### config.mk
export PLATFORM = ihp-sg13g2
export DESIGN_NAME = ula_ctrl
export DESIGN_NICKNAME = d
export VERILOG_FILES = /design/src/rtl/ula_pkg.sv /design/src/rtl/ula_regfile.sv /design/src/rtl/ula_ctrl.sv
export SDC_FILE = /design/constraint.sdc
export NUM_CORES = 1
export LEC_CHECK = 0
export BUFFER_PORTS_ARGS = -buffer_cell sg13g2_buf_2
export CAP_MARGIN = 20
export CORE_MARGIN = 20
export CORE_UTILIZATION = 45
export CTS_CLUSTER_DIAMETER = 100
export DETAILED_ROUTE_END_ITERATION = 7
export PLACE_DENSITY = 0.6
export SYNTH_ARGS = -nofsm -noshare
export SYNTH_HDL_FRONTEND = slang
export SYNTH_SLANG_ARGS = --single-unit
### constraint.sdc
create_clock -name clk -period 1.7 [get_ports clk]
set_clock_uncertainty 0.1 [all_clocks]
set_input_delay 0.085 -clock clk [delete_from_list [all_inputs] [get_ports clk]]
set_output_delay 0.085 -clock clk [all_outputs]
set_load 0.005 [all_outputs]
### src/rtl/ula_pkg.sv
// ula_pkg: opcodes, instruction field positions, FSM states and decode helpers shared by the sequencer and the ALU.
// Latency: none. This file holds types and constants only.
// Backpressure: none.
// Contents:
//   DATA_W / NUM_REGS / REG_AW / INSTR_W - datapath, register-file and instruction geometry
//   OP_LOAD..OP_DISPLAY                  - 3-bit opcodes carried in instr[15:13] and on alu_param
//   *_MSB / *_LSB                        - instruction field positions
//   state_t                              - sequencer FSM states
//   instr_t / decode_instr()             - decoded instruction fields with sign-extended immediates
package ula_pkg;

  localparam int DATA_W   = 16;
  localparam int NUM_REGS = 8;
  localparam int REG_AW   = $clog2(NUM_REGS);
  localparam int INSTR_W  = 16;

  typedef logic [2:0] opcode_t;

  localparam opcode_t OP_LOAD    = 3'b000;
  localparam opcode_t OP_ADD     = 3'b001;
  localparam opcode_t OP_ADDI    = 3'b010;
  localparam opcode_t OP_SUB     = 3'b011;
  localparam opcode_t OP_SUBI    = 3'b100;
  localparam opcode_t OP_MUL     = 3'b101;
  localparam opcode_t OP_CLEAR   = 3'b110;
  localparam opcode_t OP_DISPLAY = 3'b111;

  // Instruction field positions.
  localparam int OP_MSB    = 15;
  localparam int OP_LSB    = 13;
  localparam int RD_MSB    = 12;
  localparam int RD_LSB    = 10;
  localparam int RS1_MSB   = 9;
  localparam int RS1_LSB   = 7;
  localparam int RS2_MSB   = 6;
  localparam int RS2_LSB   = 4;
  localparam int IMM7_MSB  = 6;
  localparam int IMM10_MSB = 9;

  typedef enum logic [1:0] {
    ST_IDLE   = 2'd0,
    ST_DECODE = 2'd1,
    ST_EXEC   = 2'd2,
    ST_WB     = 2'd3
  } state_t;

  typedef struct packed {
    opcode_t             op;
    logic [REG_AW-1:0]   rd;
    logic [REG_AW-1:0]   rs1;
    logic [REG_AW-1:0]   rs2;
    logic [DATA_W-1:0]   imm7;   // sign-extended instr[6:0]
    logic [DATA_W-1:0]   imm10;  // sign-extended instr[9:0]
  } instr_t;

  // Split an instruction word into its fields. The rs2 and imm7 fields
  // overlap; every opcode uses at most one of them.
  function automatic instr_t decode_instr(input logic [INSTR_W-1:0] w);
    instr_t d;
    d.op    = w[OP_MSB:OP_LSB];
    d.rd    = w[RD_MSB:RD_LSB];
    d.rs1   = w[RS1_MSB:RS1_LSB];
    d.rs2   = w[RS2_MSB:RS2_LSB];
    d.imm7  = {{(DATA_W-IMM7_MSB-1){w[IMM7_MSB]}}, w[IMM7_MSB:0]};
    d.imm10 = {{(DATA_W-IMM10_MSB-1){w[IMM10_MSB]}}, w[IMM10_MSB:0]};
    return d;
  endfunction

  // LOAD through MUL write their result to rd. CLEAR and DISPLAY do not.
  function automatic logic writes_rd(input opcode_t op);
    return (op <= OP_MUL);
  endfunction

endpackage

### src/rtl/ula_regfile.sv
// ula_regfile: NUM_REGS x DATA_W register file with two async read ports, one sync write port and a clear-all.
// Latency: reads are combinational; a write or clear is visible the cycle after the edge that performs it.
// Backpressure: none. A write is taken on every edge where we=1.
// Ports:
//   clk, rst_n      - clock and synchronous active-low reset (clears every register)
//   raddr1/rdata1   - read port 1 (asynchronous)
//   raddr2/rdata2   - read port 2 (asynchronous)
//   we/waddr/wdata  - synchronous write port
//   clr             - zeroes every register in one cycle; takes priority over we
module ula_regfile #(
  parameter int DATA_W   = ula_pkg::DATA_W,
  parameter int NUM_REGS = ula_pkg::NUM_REGS
) (
  input  logic                        clk,
  input  logic                        rst_n,
  input  logic [$clog2(NUM_REGS)-1:0] raddr1,
  output logic [DATA_W-1:0]           rdata1,
  input  logic [$clog2(NUM_REGS)-1:0] raddr2,
  output logic [DATA_W-1:0]           rdata2,
  input  logic                        we,
  input  logic [$clog2(NUM_REGS)-1:0] waddr,
  input  logic [DATA_W-1:0]           wdata,
  input  logic                        clr
);

  logic [DATA_W-1:0] regs [NUM_REGS];

  assign rdata1 = regs[raddr1];
  assign rdata2 = regs[raddr2];

  // Reset and clear share one path. Reset also wins over a write-back
  // that is still in flight, so the write-back is dropped.
  always_ff @(posedge clk) begin
    if (!rst_n || clr) begin
      for (int i = 0; i < NUM_REGS; i++) begin
        regs[i] <= '0;
      end
    end else if (we) begin
      regs[waddr] <= wdata;
    end
  end

endmodule

### src/rtl/ula_ctrl.sv
// ula_ctrl: instruction sequencer feeding the 16-bit ALU, with register-file write-back and a display output.
// Latency: handshake in cycle T -> done and display_valid in T+3 -> instr_ready again in T+4 (one instruction per 4 cycles).
// Backpressure: instr_ready is high only in IDLE. instr_valid seen in any other state is ignored, not queued.
// Ports:
//   clk, rst_n                   - clock and synchronous active-low reset
//   instr/instr_valid/instr_ready - instruction input handshake
//   alu_a/alu_b/alu_param        - registered ALU operands and opcode
//   alu_s                        - combinational ALU result
//   done                         - one-cycle pulse when an instruction retires
//   display_value/display_valid  - last DISPLAY value and its one-cycle update pulse
module ula_ctrl #(
  parameter int DATA_W   = ula_pkg::DATA_W,
  parameter int NUM_REGS = ula_pkg::NUM_REGS
) (
  input  logic              clk,
  input  logic              rst_n,
  input  logic [15:0]       instr,
  input  logic              instr_valid,
  output logic              instr_ready,
  output logic [DATA_W-1:0] alu_a,
  output logic [DATA_W-1:0] alu_b,
  output logic [2:0]        alu_param,
  input  logic [DATA_W-1:0] alu_s,
  output logic              done,
  output logic [DATA_W-1:0] display_value,
  output logic              display_valid
);

  import ula_pkg::*;

  state_t             state;
  logic [15:0]        instr_q;
  logic [DATA_W-1:0]  result;
  instr_t             dec;
  logic [DATA_W-1:0]  rdata1;
  logic [DATA_W-1:0]  rdata2;
  logic [DATA_W-1:0]  opnd_a;
  logic [DATA_W-1:0]  opnd_b;
  logic               rf_we;
  logic               rf_clr;

  // The latched instruction stays decoded until the next handshake, so
  // DECODE (operand read) and WB (write-back target) both use it.
  assign dec = decode_instr(instr_q);

  assign instr_ready = (state == ST_IDLE);

  // ---------------------------------------------------------------------
  // Register file
  // ---------------------------------------------------------------------
  assign rf_we  = (state == ST_WB) && writes_rd(dec.op);
  assign rf_clr = (state == ST_WB) && (dec.op == OP_CLEAR);

  ula_regfile #(
    .DATA_W   (DATA_W),
    .NUM_REGS (NUM_REGS)
  ) u_regfile (
    .clk    (clk),
    .rst_n  (rst_n),
    .raddr1 (dec.rs1),
    .rdata1 (rdata1),
    .raddr2 (dec.rs2),
    .rdata2 (rdata2),
    .we     (rf_we),
    .waddr  (dec.rd),
    .wdata  (result),
    .clr    (rf_clr)
  );

  // ---------------------------------------------------------------------
  // Operand select. This is registered into alu_a/alu_b at the end of
  // DECODE. The ALU applies alu_param, so the muxing here only decides
  // what each operand is.
  // ---------------------------------------------------------------------
  always_comb begin
    opnd_a = '0;
    opnd_b = '0;
    case (dec.op)
      OP_LOAD: begin
        opnd_b = dec.imm10;
      end
      OP_ADD, OP_SUB, OP_MUL: begin
        opnd_a = rdata1;
        opnd_b = rdata2;
      end
      OP_ADDI, OP_SUBI: begin
        opnd_a = rdata1;
        opnd_b = dec.imm7;
      end
      OP_CLEAR: begin
        opnd_a = '0;
        opnd_b = '0;
      end
      OP_DISPLAY: begin
        opnd_a = rdata1;
      end
    endcase
  end

  // ---------------------------------------------------------------------
  // Sequencer FSM. All outputs except instr_ready are registered here.
  // ---------------------------------------------------------------------
  always_ff @(posedge clk) begin
    if (!rst_n) begin
      state         <= ST_IDLE;
      instr_q       <= '0;
      alu_a         <= '0;
      alu_b         <= '0;
      alu_param     <= OP_LOAD;
      result        <= '0;
      done          <= 1'b0;
      display_value <= '0;
      display_valid <= 1'b0;
    end else begin
      done          <= 1'b0;
      display_valid <= 1'b0;
      case (state)
        ST_IDLE: begin
          if (instr_valid) begin
            instr_q <= instr;
            state   <= ST_DECODE;
          end
        end
        ST_DECODE: begin
          alu_a     <= opnd_a;
          alu_b     <= opnd_b;
          alu_param <= dec.op;
          state     <= ST_EXEC;
        end
        ST_EXEC: begin
          result <= alu_s;
          // done and the display update are raised on the EXEC->WB edge.
          // Because they are registered, they are visible during the WB
          // cycle, together with the write-back.
          done <= 1'b1;
          if (dec.op == OP_DISPLAY) begin
            display_value <= alu_s;
            display_valid <= 1'b1;
          end
          state <= ST_WB;
        end
        ST_WB: begin
          state <= ST_IDLE;
        end
      endcase
    end
  end

endmodule

## After elaboration in Yosys (flattened, before gate mapping)

Memories as Yosys holds them, arrays and structs flattened. A register that Yosys moved wholly into a read port is not among the register bits.
Cells that the tools add are included.

| word-level totals | value |
|---|---|
| memory bits (read-only) | 0 |
| bits in latches | 0 |
| output and inout port bits | 54 |
| RAM bits | 128 |
| input port bits | 35 |
| word-level logic and storage cells | 53 |
| register bits after elaboration | 87 |
| memories | 1 |

| operators by class | value |
|---|---|
| equality and inequality tests | 11 |
| div/mod/pow operators | 0 |
| muxes and demuxes | 18 |
| bitwise gates (word level) | 0 |
| $add $sub $neg | 0 |
| shift-type cells | 0 |
| reductions and logical operators | 13 |
| $lt $le $gt $ge | 1 |
| multiply operators | 0 |

Memory list:

| name | words | width | rd ports | clocked after memory_dff | write ports | line | RTL |
|---|---|---|---|---|---|---|---|
| u_regfile.regs | 8 | 16 | 2 | 2 | 8 | ula_regfile.sv:26 | `logic [DATA_W-1:0] regs [NUM_REGS];` |

Operator list:

| cell | count |
|---|---|
| one-hot mux 16 bit (3 select lines) | 1 |
| 2-to-1 mux 16 bit | 2 |
| OR reduction 16 bit | 1 |
| 2-to-1 mux 3 bit | 5 |
| equality test 3 bit, second input constant | 4 |
| 2-to-1 mux 1 bit | 8 |
| one-hot mux 2 bit (4 select lines) | 1 |
| equality test 3 x 2 -> 1 bit, second input constant | 2 |
| AND reduction 2 bit | 3 |
| OR reduction 6 bit | 1 |
| equality test 2 bit, second input constant | 2 |
| equality test 3 x 1 -> 1 bit, second input constant | 1 |
| less-or-equal comparator 3 bit, second input constant | 1 |
| logical NOT 3 bit | 1 |
| OR reduction 3 bit | 1 |
| equality test 2 x 1 -> 1 bit, second input constant | 1 |
| logical AND 1 bit | 2 |
| logical NOT 2 bit | 1 |
| 2-to-1 mux 2 bit | 1 |
| != test 2 bit, second input constant | 1 |
| OR reduction 2 bit | 1 |
| logical NOT 1 bit | 1 |
| logical OR 1 bit | 1 |

## Depth between registers and ports, before layout

Gate-level depths: netlist (run 1).

| depth | value |
|---|---|
| depth after elaboration | 7 |
| mapped depth | 8 |
| mapped depth without buffers | 4 |

## Cells and area by module

A second synthesis (run 1) with hierarchy kept.

| unflattened totals | value |
|---|---|
| cell total of the unflattened synthesis | 1105 |
| area total of the unflattened synthesis | 21643.0 µm² |

By module, submodules not included:

| module | cells each | sequential area each (µm²) | area an instance (µm²) | times used |
|---|---|---|---|---|
| ula_regfile | 730 | 6270.6 | 14629.5 | 1 |
| ula_ctrl | 375 | 4262.0 | 7013.5 | 1 |

## Worst setup path before layout (run 1)

No wires, ideal clock.

| path | value |
|---|---|
| path kind | reg2reg |
| start point | register (tool-made name) |
| end point | register alu_b[6] |
| setup slack | 446 ps |
| buffers on the path | 3 |
| data required time | 1483 ps |
| period minus slack after synthesis | 1254 ps |
| library setup time | 117 ps |
| data arrival time | 1037 ps |
| cell stages (with the launch flop) | 7 |
| cell sequence | dfrbpq_1 -> buf_2 -> buf_4 -> buf_2 -> mux2_1 -> a22oi_1 -> a21o_1 |

RTL lines:

| element | line | RTL |
|---|---|---|
| end signal: assignment | ula_ctrl.sv:126 | `alu_b <= opnd_b;` |
| end: declaration | ula_ctrl.sv:21 | `output logic [DATA_W-1:0] alu_b,` |

==> key figures, run 1 <==
Outcome
  – Status: finished clean

Drt
  – TritonRoute pass-1 iters: 4
  – Vias: roughly 8900
  – Residual DRC count: 0
  – Vias/cell: approximately 5.6
  – First DRT Iteration DRCs: between 300 and 400
  – Drt total wl: 42.76 mm
  – WL/cell: 27.16 um
  – Final ANT Viol Nets: 0

Critical path
  – CP Class: flip-flop to flip-flop
  – CP Capture Type: flip-flop
  – Critical Path Source: instr_q[10]$_SDFFE_PN0P_
  – Critical Path Start Type: flip-flop
  – Reg-to-reg startpoint: instr_q[10]$_SDFFE_PN0P_
  – Critical Path Fanout Max: 7
  – CP required: around 1.8 ns
  – Worst Path Arrival: between 1.5 and 2 ns

Floorplanning
  – Overall die width: around 250 um
  – Core area: 44210 sq um
  – TAP cells: 0
  – Num rows: 55
  – DIE AREA: between 60000 and 70000 sq um
  – Die H: about 250 um
  – Effective utilization at floorplan: 46.25%
  – I/O Pins: just under 90

Timing
  – Final setup violation count: 0
  – Setup TNS Final: 0 ns
  – Slew Limit Fails: 0
  – Hold_ws: ~0.18 ns
  – Max-fanout violation count: 0
  – Worst-Margin Slew: around 0.62 ns
  – Fin crit period: ~1.6 ns
  – Max Clk Rate: 633.8 MHz
  – RSZ-0062 raised after global routing: false
  – Max transition margin: roughly three quarters
  – Period utilisation layout: 92.81%
  – Final hold vios: 0
  – Setup ws final: ~0.12 ns

Yosys
  – Post-synthesis register bit count: roughly 220
  – Synth Warn #: 1
  – Predominant post-synthesis flop cell: dfrbpq_1
  – Share of the synthesized area in the top cell type: between 50% and 60%
  – Syn Inst Count: 1153
  – Syn_area_per_cell: between 15 and 20 sq um
  – Largest cells by area after synthesis: dfrbpq_1 53%, mux4_1 10%, o21ai_1 7.3%
  – Register area share after synthesis: roughly 53%
  – Mapped Area: slightly above 20000 sq um
  – Synth unique cells: 28
  – Biggest area consumer among synthesized cells: dfrbpq_1

Clock tree
  – CTS root buffer: buf_8
  – # H-tree levels: 2
  – Clk sinks: 221
  – Total clock buffers created by CTS: 33
  – Post-CTS setup buffer count: 0
  – Post-cts resize count: 0
  – CTS tree: built
  – Hold_buf cts: 34
  – Reg clk slew, reported paths: ~0.03 ns
  – Longest Clk Path Bufs: 3
  – Clock latency on the worst-skew pair: around 0.3 ns

Power
  – PD cells: between 400 and 500 nW/um^2
  – Leak: about 1300 nW
  – Power consumption: ~12 mW
  – Peak supply drop: ~0.010 V

Finish
  – Layout cell share with drive strength beyond 1: 9.784%
  – Ant. Diodes: 0
  – Layout overhead on the synthesized area: 22.66%
  – Final Net Count: approximately 1600
  – FILL cells: 2372
  – Most frequent cells in the layout: 221 x dfrbpq_1, 221 x tiehi, 165 x o21ai_1
  – Cell area after layout: between 20000 and 30000 sq um

Placement
  – I/O Buffers: between 80 and 90
  – Placed Area: 23120 sq um
  – Pre-CTS setup slack: 0.1249 ns
  – Hpwl dp: around 33 mm
  – GPL Wtd Cong: 0.5366

Global routing
  – Vias in the first global route: between 9000 and 10000
  – Initial antenna violation count: 0
  – Gr ovfl total: 0
  – Total GRT Usage: about 8.7%
  – Largest net degree at the start of global routing: 9
  – First-pass GRT wire length: approximately 65 mm

Min path
  – Hold Path Class: flip-flop to flip-flop
  – Hold_sp: alu_a[6]$_SDFFE_PN0P_

Flow run
  – # Max-Cap Violations: 0
metal layers:
layer | share of wire (%) | wire length [um] | vias up | GRT usage (%)
Metal1 | - | - | 4777 | -
Metal2 | 50 | 21230 | 4004 | 19.72
Metal3 | 49 | 20910 | 112 | 15.31
Metal4 | 1.5 | 622 | 0 | 0.08770
Metal5 | 0 | 0 | - | 0
worst max-delay path, cell delays in order (launching register included):
cell and delay [ns]:
dfrbpq_1 0.26, inv_1 0.07, buf_1 0.14, nand4_1 0.17, o21ai_1 0.39, buf_1 0.25, o21ai_1 0.09
Yosys cell counts, drive strengths merged (4+ instances only):
library cell  number
dfrbpq           221
o21ai            165
inv              149
nand3            126
nand2            115
buf              114
a21oi             62
mux4              55
nand2b            38
a22oi             23
nor2b             22
nand4             15
mux2              12
nor2               8
nor4               7
a221oi             4
worst paths after layout:
kind	to	slack, ns	cells past startpoint
worst min register to register	alu_a[6]$_SDFFE_PN0P_	0.18	2
worst max-delay path	u_regfile.regs[0][14]$_SDFFCE_PN0P_	0.12	6
worst max register to register	u_regfile.regs[0][14]$_SDFFCE_PN0P_	0.12	6
worst min-delay path	alu_a[6]$_SDFFE_PN0P_	0.18	2
layout make-up:
type,count,area [sq um],area share [%]
Clock buffer,34,1412,5.628
Tie cell,221,1604,6.395
Inverter,149,811.0,3.234
Timing Repair Buffer,281,2669,10.64
Sequential cell,221,10830,43.16
Multi-Input combinational cell,668,7760,30.94
kinds of logic after synthesis:
group	after synthesis	share of synthesized area, %
buf+inv	263	9.069
flops	221	52.95
compound gates	257	11.79
simple gates	343	14.77
mux	67	11.31
other cells	1	0.03549
xor+xnor	1	0.07099
per-stage QoR:
step | utilization [%] | std cells
floorplan | - | 1373
global placement | 52.29 | 1506
detailed placement | 52.29 | 1506
CTS | 56.74 | 1574
global route | 56.74 | 1574
finish | 56.74 | 1574
power by group:
part	internal [mW]	switching, mW	total, mW
Combinational	0.391	0.427	0.819
Clock	2.64	1.48	4.12
Sequential	7.15	0.0479	7.19
Total	10.2	1.96	12.1
flip-flops by register name, indices dropped and copies added (netlist names), named ones only:
name	count
alu_param	3
alu_b	16
done	1
display_valid	1
instr_q	16
alu_a	16
state	2
display_value	16
u_regfile.regs	128
result	16
No activity file was read; power rests on OpenSTA's default activity.
==> run 2: changes to the inputs <==
--- a/config.mk
+++ b/config.mk
@@ -8,10 +8,10 @@
 export BUFFER_PORTS_ARGS = -buffer_cell sg13g2_buf_2
 export CAP_MARGIN = 20
 export CORE_MARGIN = 20
-export CORE_UTILIZATION = 45
+export CORE_UTILIZATION = 40
 export CTS_CLUSTER_DIAMETER = 100
 export DETAILED_ROUTE_END_ITERATION = 7
-export PLACE_DENSITY = 0.6
+export PLACE_DENSITY = 0.54
 export SYNTH_ARGS = -nofsm -noshare
 export SYNTH_HDL_FRONTEND = slang
 export SYNTH_SLANG_ARGS = --single-unit
==> run 2 against run 1 <==
Effect of this change: clock power is essentially flat; first-iteration DRC count grew 3.2%; critical endpoint is now instr_q[10]$_SDFFE_PN0P_; global-route usage fell by 0.35 points; final cell count rose by 0.32%; highest routed layer is now Metal5; via count down 0.42%; critical path type unchanged; flip-flop and latch count stayed put; combinational power up 2%; sequential power barely moved.
==> key figures, run 2 (synthesis gave the netlist of run 1 again) <==
Critical path
  – CP required: 1.78 ns (about the same)
  – Worst Path Arrival: 1.60 ns (-0.06 ns)
  – CP Capture Type: flip-flop
  – Critical Path Start Type: flip-flop
  – R2R Setup Slk: 0.18 ns (+0.06 ns)
  – CP Class: flip-flop to flip-flop
  – Critical Path Fanout Max: 8 (+1)

Floorplanning
  – Effective utilization at floorplan: 40.64% (-5.6 points)
  – TAP cells: 0 (unchanged)
  – Core area: 50310 sq um (+14%)
  – Overall die width: 266.1 um (+5.1%)
  – I/O Pins: 89 (unchanged)
  – DIE AREA: 70810 sq um (+10%)
  – Num rows: 59 (+7.3%)
  – Die H: 266.1 um (+5.1%)

Timing
  – Fin crit period: 1.519 ns (-0.05878 ns)
  – Final hold vios: 0 (unchanged)
  – Max-fanout violation count: 0 (unchanged)
  – Slew Limit Fails: 0 (unchanged)
  – Period utilisation layout: 89.35% (-3.5 points)
  – RSZ-0062 raised after global routing: false
  – Max transition margin: 84.29% (+9.1 points)
  – Max Clk Rate: 658.3 MHz (+3.9%)
  – Final setup violation count: 0 (unchanged)
  – Setup ws final: 0.1810 ns (+0.05878 ns)
  – Worst-Margin Slew: 0.3940 ns (-0.2285 ns)
  – Hold_ws: 0.1797 ns (+0.002133 ns)
  – Setup TNS Final: 0 ns (unchanged)

Drt
  – TritonRoute pass-1 iters: 4 (unchanged)
  – Residual DRC count: 0 (unchanged)
  – First DRT Iteration DRCs: 355 (+3.2%)
  – Final ANT Viol Nets: 0 (unchanged)
  – Vias/cell: 5.609 (-0.73%)
  – WL/cell: 28.27 um (+4.1%)
  – Drt total wl: 44.63 mm (+4.4%)
  – Vias: 8856 (-0.42%)

Global routing
  – Vias in the first global route: 9573 (+2.9%)
  – Total GRT Usage: 8.331% (-0.35 points)
  – Largest net degree at the start of global routing: 9 (unchanged)
  – Initial antenna violation count: 0 (unchanged)
  – First-pass GRT wire length: 67.81 mm (+3.9%)
  – Gr ovfl total: 0 (unchanged)

Finish
  – Most frequent cells in the layout: 221 x dfrbpq_1, 221 x tiehi, 165 x o21ai_1
  – Finished Layout Cells: 1579 (+0.32%)
  – Final Net Count: 1615 (+0.31%)
  – Max reg flops: 128 (unchanged)
  – Ant. Diodes: 0 (unchanged)
  – Layout cell share with drive strength beyond 1: 9.500% (-0.28 points)
  – Register with the most flip-flops: u_regfile.regs
  – Reg area: 10830 sq um (unchanged)
  – Layout overhead on the synthesized area: 22.64% (about the same)
  – FILL cells: 2927 (+23%)
  – Area of the multi-input gates: 7760 sq um (unchanged)

Min path
  – Hold Path Class: flip-flop to flip-flop

Power
  – Peak supply drop: 0.01859 V (+78%)
  – PD cells: 485.6 nW/um^2 (+0.39%)
  – Leak: 1692 nW (+28%)

Flow run
  – # Max-Cap Violations: 0 (unchanged)

Clock tree
  – CTS root buffer: buf_8
  – Total clock buffers created by CTS: 33 (unchanged)
  – CTS tree: built
  – Clock latency on the worst-skew pair: 0.31 ns (about the same)
  – # H-tree levels: 2 (unchanged)
  – Reg clk slew, reported paths: 0.03 ns (about the same)
  – Longest Clk Path Bufs: 3 (unchanged)
  – Clk sinks: 221 (unchanged)
  – Post-cts resize count: 0 (unchanged)

Placement
  – DP Cell Count: 1508 (+0.13%)
  – GPL Wtd Cong: 0.4997 (-6.9%)
  – Hpwl dp: 34.72 mm (+3.7%)
  – I/O Buffers: 88 (unchanged)
  – Pre-CTS setup slack: 0.2599 ns (+0.1350 ns)

Outcome
  – Status: finished clean
## run 2: worst max-delay path, stage by stage (launching register included)
cell,delay (ns)
dfrbpq_1,0.18
buf_1,0.13
nor2_1,0.23
buf_1,0.19
nand3_1,0.10
dlygate4sd3_1,0.39
a21oi_1,0.07
## run 2: timing repair
action                    CTS  global route
hold endpoints to repair   57             0
setup buffers               0             0
hold buffers               37             0
## run 2: metrics by stage
stage	instance area, sq um	util [%]	power [mW]
2_1_floorplan	22050	-	7.794
3_3_place_gp	23060	45.83	8.026
3_5_place_dp	23060	45.83	8.027
4_1_cts	25080	49.84	12.24
5_1_grt	25080	49.84	12.51
6_report	25080	49.84	12.18
## run 2: worst paths after layout
path,from,to,depth (start not counted)
hold / removal,alu_a[4]$_SDFFE_PN0P_,alu_a[4]$_SDFFE_PN0P_,2
hold reg to reg,alu_a[4]$_SDFFE_PN0P_,alu_a[4]$_SDFFE_PN0P_,2
setup reg to reg,state[0]$_SDFFE_PN0P_,instr_q[10]$_SDFFE_PN0P_,6
setup / recovery,state[0]$_SDFFE_PN0P_,instr_q[10]$_SDFFE_PN0P_,6
## run 2: cell type report
class | instances | area share, %
Sequential cell | 221 | 43.17
Tie cell | 221 | 6.396
Timing Repair Buffer | 286 | 10.62
Clock buffer | 34 | 5.629
Multi-Input combinational cell | 668 | 30.95
Inverter | 149 | 3.234
## run 2: where the power goes
group          internal (mW)  switching, mW
clock                   2.64           1.51
combinational          0.392          0.444
sequential              7.14         0.0421
total                   10.2           2.00
## run 2: layer usage
layer / GRT usage, % / wire length (um) / up-vias
Metal1: - / - / 4784
Metal2: 18.76 / 21760 / 3961
Metal3: 14.82 / 21840 / 108
Metal4: 0.09820 / 991 / 3
Metal5: 0 / 42 / -
==> run 3: changes to the inputs <==
--- a/config.mk
+++ b/config.mk
@@ -7,9 +7,10 @@
 export LEC_CHECK = 0
 export BUFFER_PORTS_ARGS = -buffer_cell sg13g2_buf_2
 export CAP_MARGIN = 20
+export CORE_ASPECT_RATIO = 2
 export CORE_MARGIN = 20
 export CORE_UTILIZATION = 40
-export CTS_CLUSTER_DIAMETER = 100
+export CTS_CLUSTER_DIAMETER = 80
 export DETAILED_ROUTE_END_ITERATION = 7
 export PLACE_DENSITY = 0.54
 export SYNTH_ARGS = -nofsm -noshare
==> run 3 against run 2 <==
Effect of this change: worst hold slack worse by 0.14 ns; design area rose by 0.64%; combinational power is 2% higher; non-clock buffer count is 1 lower; wire length up 9.7%; global-route usage is 0.71 points higher; largest power group unchanged; worst setup slack improved by 0.0084 ns; critical endpoint is now u_regfile.regs[0][14]$_SDFFCE_PN0P_; sequential share of layout area fell by 0.28 points; count of clock-buffer cells in the layout unchanged; die area is 1.5% higher; flip-flop and latch count stayed put.
==> key figures, run 3 (synthesis gave the netlist of run 1 again) <==
Floorplanning
  – Overall die width: 199.9 um (-25%)
  – Effective utilization at floorplan: 40.90% (+0.26 points)
  – Core area: 50000 sq um (-0.63%)
  – Die H: 359.8 um (+35%)
  – Num rows: 83 (+41%)
  – TAP cells: 0 (unchanged)
  – I/O Pins: 89 (unchanged)
  – DIE AREA: 71910 sq um (+1.5%)

Drt
  – Vias/cell: 5.987 (+6.7%)
  – TritonRoute pass-1 iters: 4 (unchanged)
  – WL/cell: 31.03 um (+9.8%)
  – Drt total wl: 48.97 mm (+9.7%)
  – Vias: 9447 (+6.7%)
  – Residual DRC count: 0 (unchanged)
  – Final ANT Viol Nets: 0 (unchanged)
  – First DRT Iteration DRCs: 643 (+81%)

Critical path
  – Critical Path Fanout Max: 8 (unchanged)
  – Worst path most repeated cell: o21ai_1
  – CP required: 1.72 ns (-0.06 ns)
  – Critical Path Start Type: flip-flop
  – CP cell instances: inv_1 -> a21oi_2 -> o21ai_1 -> buf_1 -> o21ai_1
  – CP Class: flip-flop to flip-flop
  – Slowest CP cell: o21ai_1
  – Worst Path Arrival: 1.53 ns (-0.07 ns)
  – CP Capture Type: flip-flop
  – Max stage delay on crit path: 0.30 ns (-0.09 ns)
  – Critical Path Source: instr_q[13]$_SDFFE_PN0P_
  – Reg-to-reg startpoint: instr_q[13]$_SDFFE_PN0P_

Finish
  – Max reg flops: 128 (unchanged)
  – Layout overhead on the synthesized area: 23.43%
  – Fin util: 50.48% (+0.64 points)
  – Layout cell share with drive strength beyond 1: 10.58% (+1.1 points)
  – FILL cells: 2890 (-1.3%)
  – Reg area: 10830 sq um (unchanged)
  – Ant. Diodes: 0 (unchanged)
  – Register with the most flip-flops: u_regfile.regs
  – Finished Layout Cells: 1578 (-0.063%)
  – Final Net Count: 1614 (-0.062%)
  – Area of the multi-input gates: 7760 sq um (unchanged)
  – Most frequent cells in the layout: 221 x dfrbpq_1, 221 x tiehi, 165 x o21ai_1

Placement
  – GPL Wtd Cong: 0.4853 (-2.9%)
  – I/O Buffers: 88 (unchanged)
  – Hpwl dp: 38.90 mm (+12%)
  – DP Cell Count: 1512 (+0.27%)

Clock tree
  – Hold_buf cts: 32 (-14%)
  – Total clock buffers created by CTS: 33 (unchanged)
  – Post-cts resize count: 0 (unchanged)
  – # H-tree levels: 2 (unchanged)
  – Clk sinks: 221 (unchanged)
  – Longest Clk Path Bufs: 3 (unchanged)
  – CTS root buffer: buf_16
  – Post-CTS setup buffer count: 0 (unchanged)
  – Clock latency on the worst-skew pair: 0.26 ns (-0.05 ns)
  – Reg clk slew, reported paths: 0.03 ns (about the same)
  – CTS tree: built

Timing
  – Max transition margin: 78.29% (-6.0 points)
  – Final hold vios: 0 (unchanged)
  – Final setup violation count: 0 (unchanged)
  – Max Clk Rate: 662.0 MHz (+0.56%)
  – Slew Limit Fails: 0 (unchanged)
  – Setup TNS Final: 0 ns (unchanged)
  – Max-fanout violation count: 0 (unchanged)
  – RSZ-0062 raised after global routing: false
  – Fin crit period: 1.511 ns (-0.008401 ns)
  – Worst-Margin Slew: 0.5444 ns (+0.1504 ns)
  – Period utilisation layout: 88.86% (-0.49 points)

Global routing
  – First-pass GRT wire length: 71.68 mm (+5.7%)
  – Initial antenna violation count: 0 (unchanged)
  – Largest net degree at the start of global routing: 9 (unchanged)
  – Total GRT Usage: 9.041% (+0.71 points)
  – Gr ovfl total: 0 (unchanged)
  – Vias in the first global route: 9193 (-4.0%)

Power
  – PD cells: 493.7 nW/um^2 (+1.7%)
  – Comb power frac: 6.8% (about the same)
  – Clock power share: 35.4% (+1.3 points)
  – Sequential share of power: 57.8% (-1.2 points)
  – Leak: 1667 nW (-1.5%)
  – Internal: 10.41 mW (+2.3%)
  – Net Sw Frac: 16.44% (about the same)
  – Peak supply drop: 0.005384 V (-71%)
  – Sw power: 2.049 mW (+2.4%)

Min path
  – Hold Path Class: primary input to flip-flop
  – Hold_sp: instr[6]

Flow run
  – # Max-Cap Violations: 0 (unchanged)

Outcome
  – Status: finished clean
## run 3: cell types whose count changed in the layout (fill, tap and decap cells not counted)
cell / before / now
buf_16: 28 / 33
buf_8: 8 / 7
dlygate4sd3_1: 37 / 32
buf_4: 5 / 8
buf_1: 141 / 128
buf_2: 101 / 111
## run 3: final timing paths
| check | end | slack [ns] | cells past startpoint |
|---|---|---|---|
| min reg2reg | alu_a[0]$_SDFFE_PN0P_ | 0.18 | 2 |
| min | flip-flop | 0.04 | 3 |
| max | u_regfile.regs[0][14]$_SDFFCE_PN0P_ | 0.19 | 5 |
| max reg2reg | u_regfile.regs[0][14]$_SDFFCE_PN0P_ | 0.19 | 5 |
## run 3: layer usage
| layer | global-route usage, % | vias to the layer above | wire length, um |
|---|---|---|---|
| Metal5 | 0 | - | 6 |
| Metal4 | 1.048 | 4 | 3494 |
| Metal3 | 10.79 | 333 | 16580 |
| Metal2 | 26.11 | 4317 | 28880 |
| Metal1 | - | 4793 | - |
## run 3: area by class of cell
| class | instances | share of cell area (%) |
|---|---|---|
| sequential | 221 | 42.90 |
| multi-input combinational | 668 | 30.75 |
| inverter | 149 | 3.214 |
| timing repair buffer | 285 | 10.76 |
| clock buffer | 34 | 6.024 |
| tie | 221 | 6.355 |
## run 3: power by group through the flow
stage          Clock [mW]  Combinational [mW]  Sequential, mW
2_1_floorplan           0               0.573            7.22
3_3_place_gp            0               0.802            7.26
3_5_place_dp            0               0.802            7.26
4_1_cts              4.46               0.849            7.20
5_1_grt              4.64               0.925            7.21
6_report             4.41               0.852            7.20
## run 3: critical path: cells and delay by family, from the launching register on
family,cells,cell delay [ns]
AOI/OAI and AO/OA,3,0.65
buffers and inverters,2,0.36
DFF,1,0.27
## run 3: stage by stage
stage / setup WS [ns] / power [mW] / hold slack [ns] / instance area, sq um
6_report: 0.1894 / 12.46 / 0.03753 / 25240
5_1_grt: 0.05520 / 12.77 / 0.02878 / 25240
4_1_cts: 0.1693 / 12.51 / 0.02257 / 25240
3_5_place_dp: 0.1860 / 8.062 / 0.1682 / 23200
3_3_place_gp: 0.1936 / 8.060 / 0.1642 / 23200
2_1_floorplan: 0.4458 / 7.794 / 0.09076 / 22050
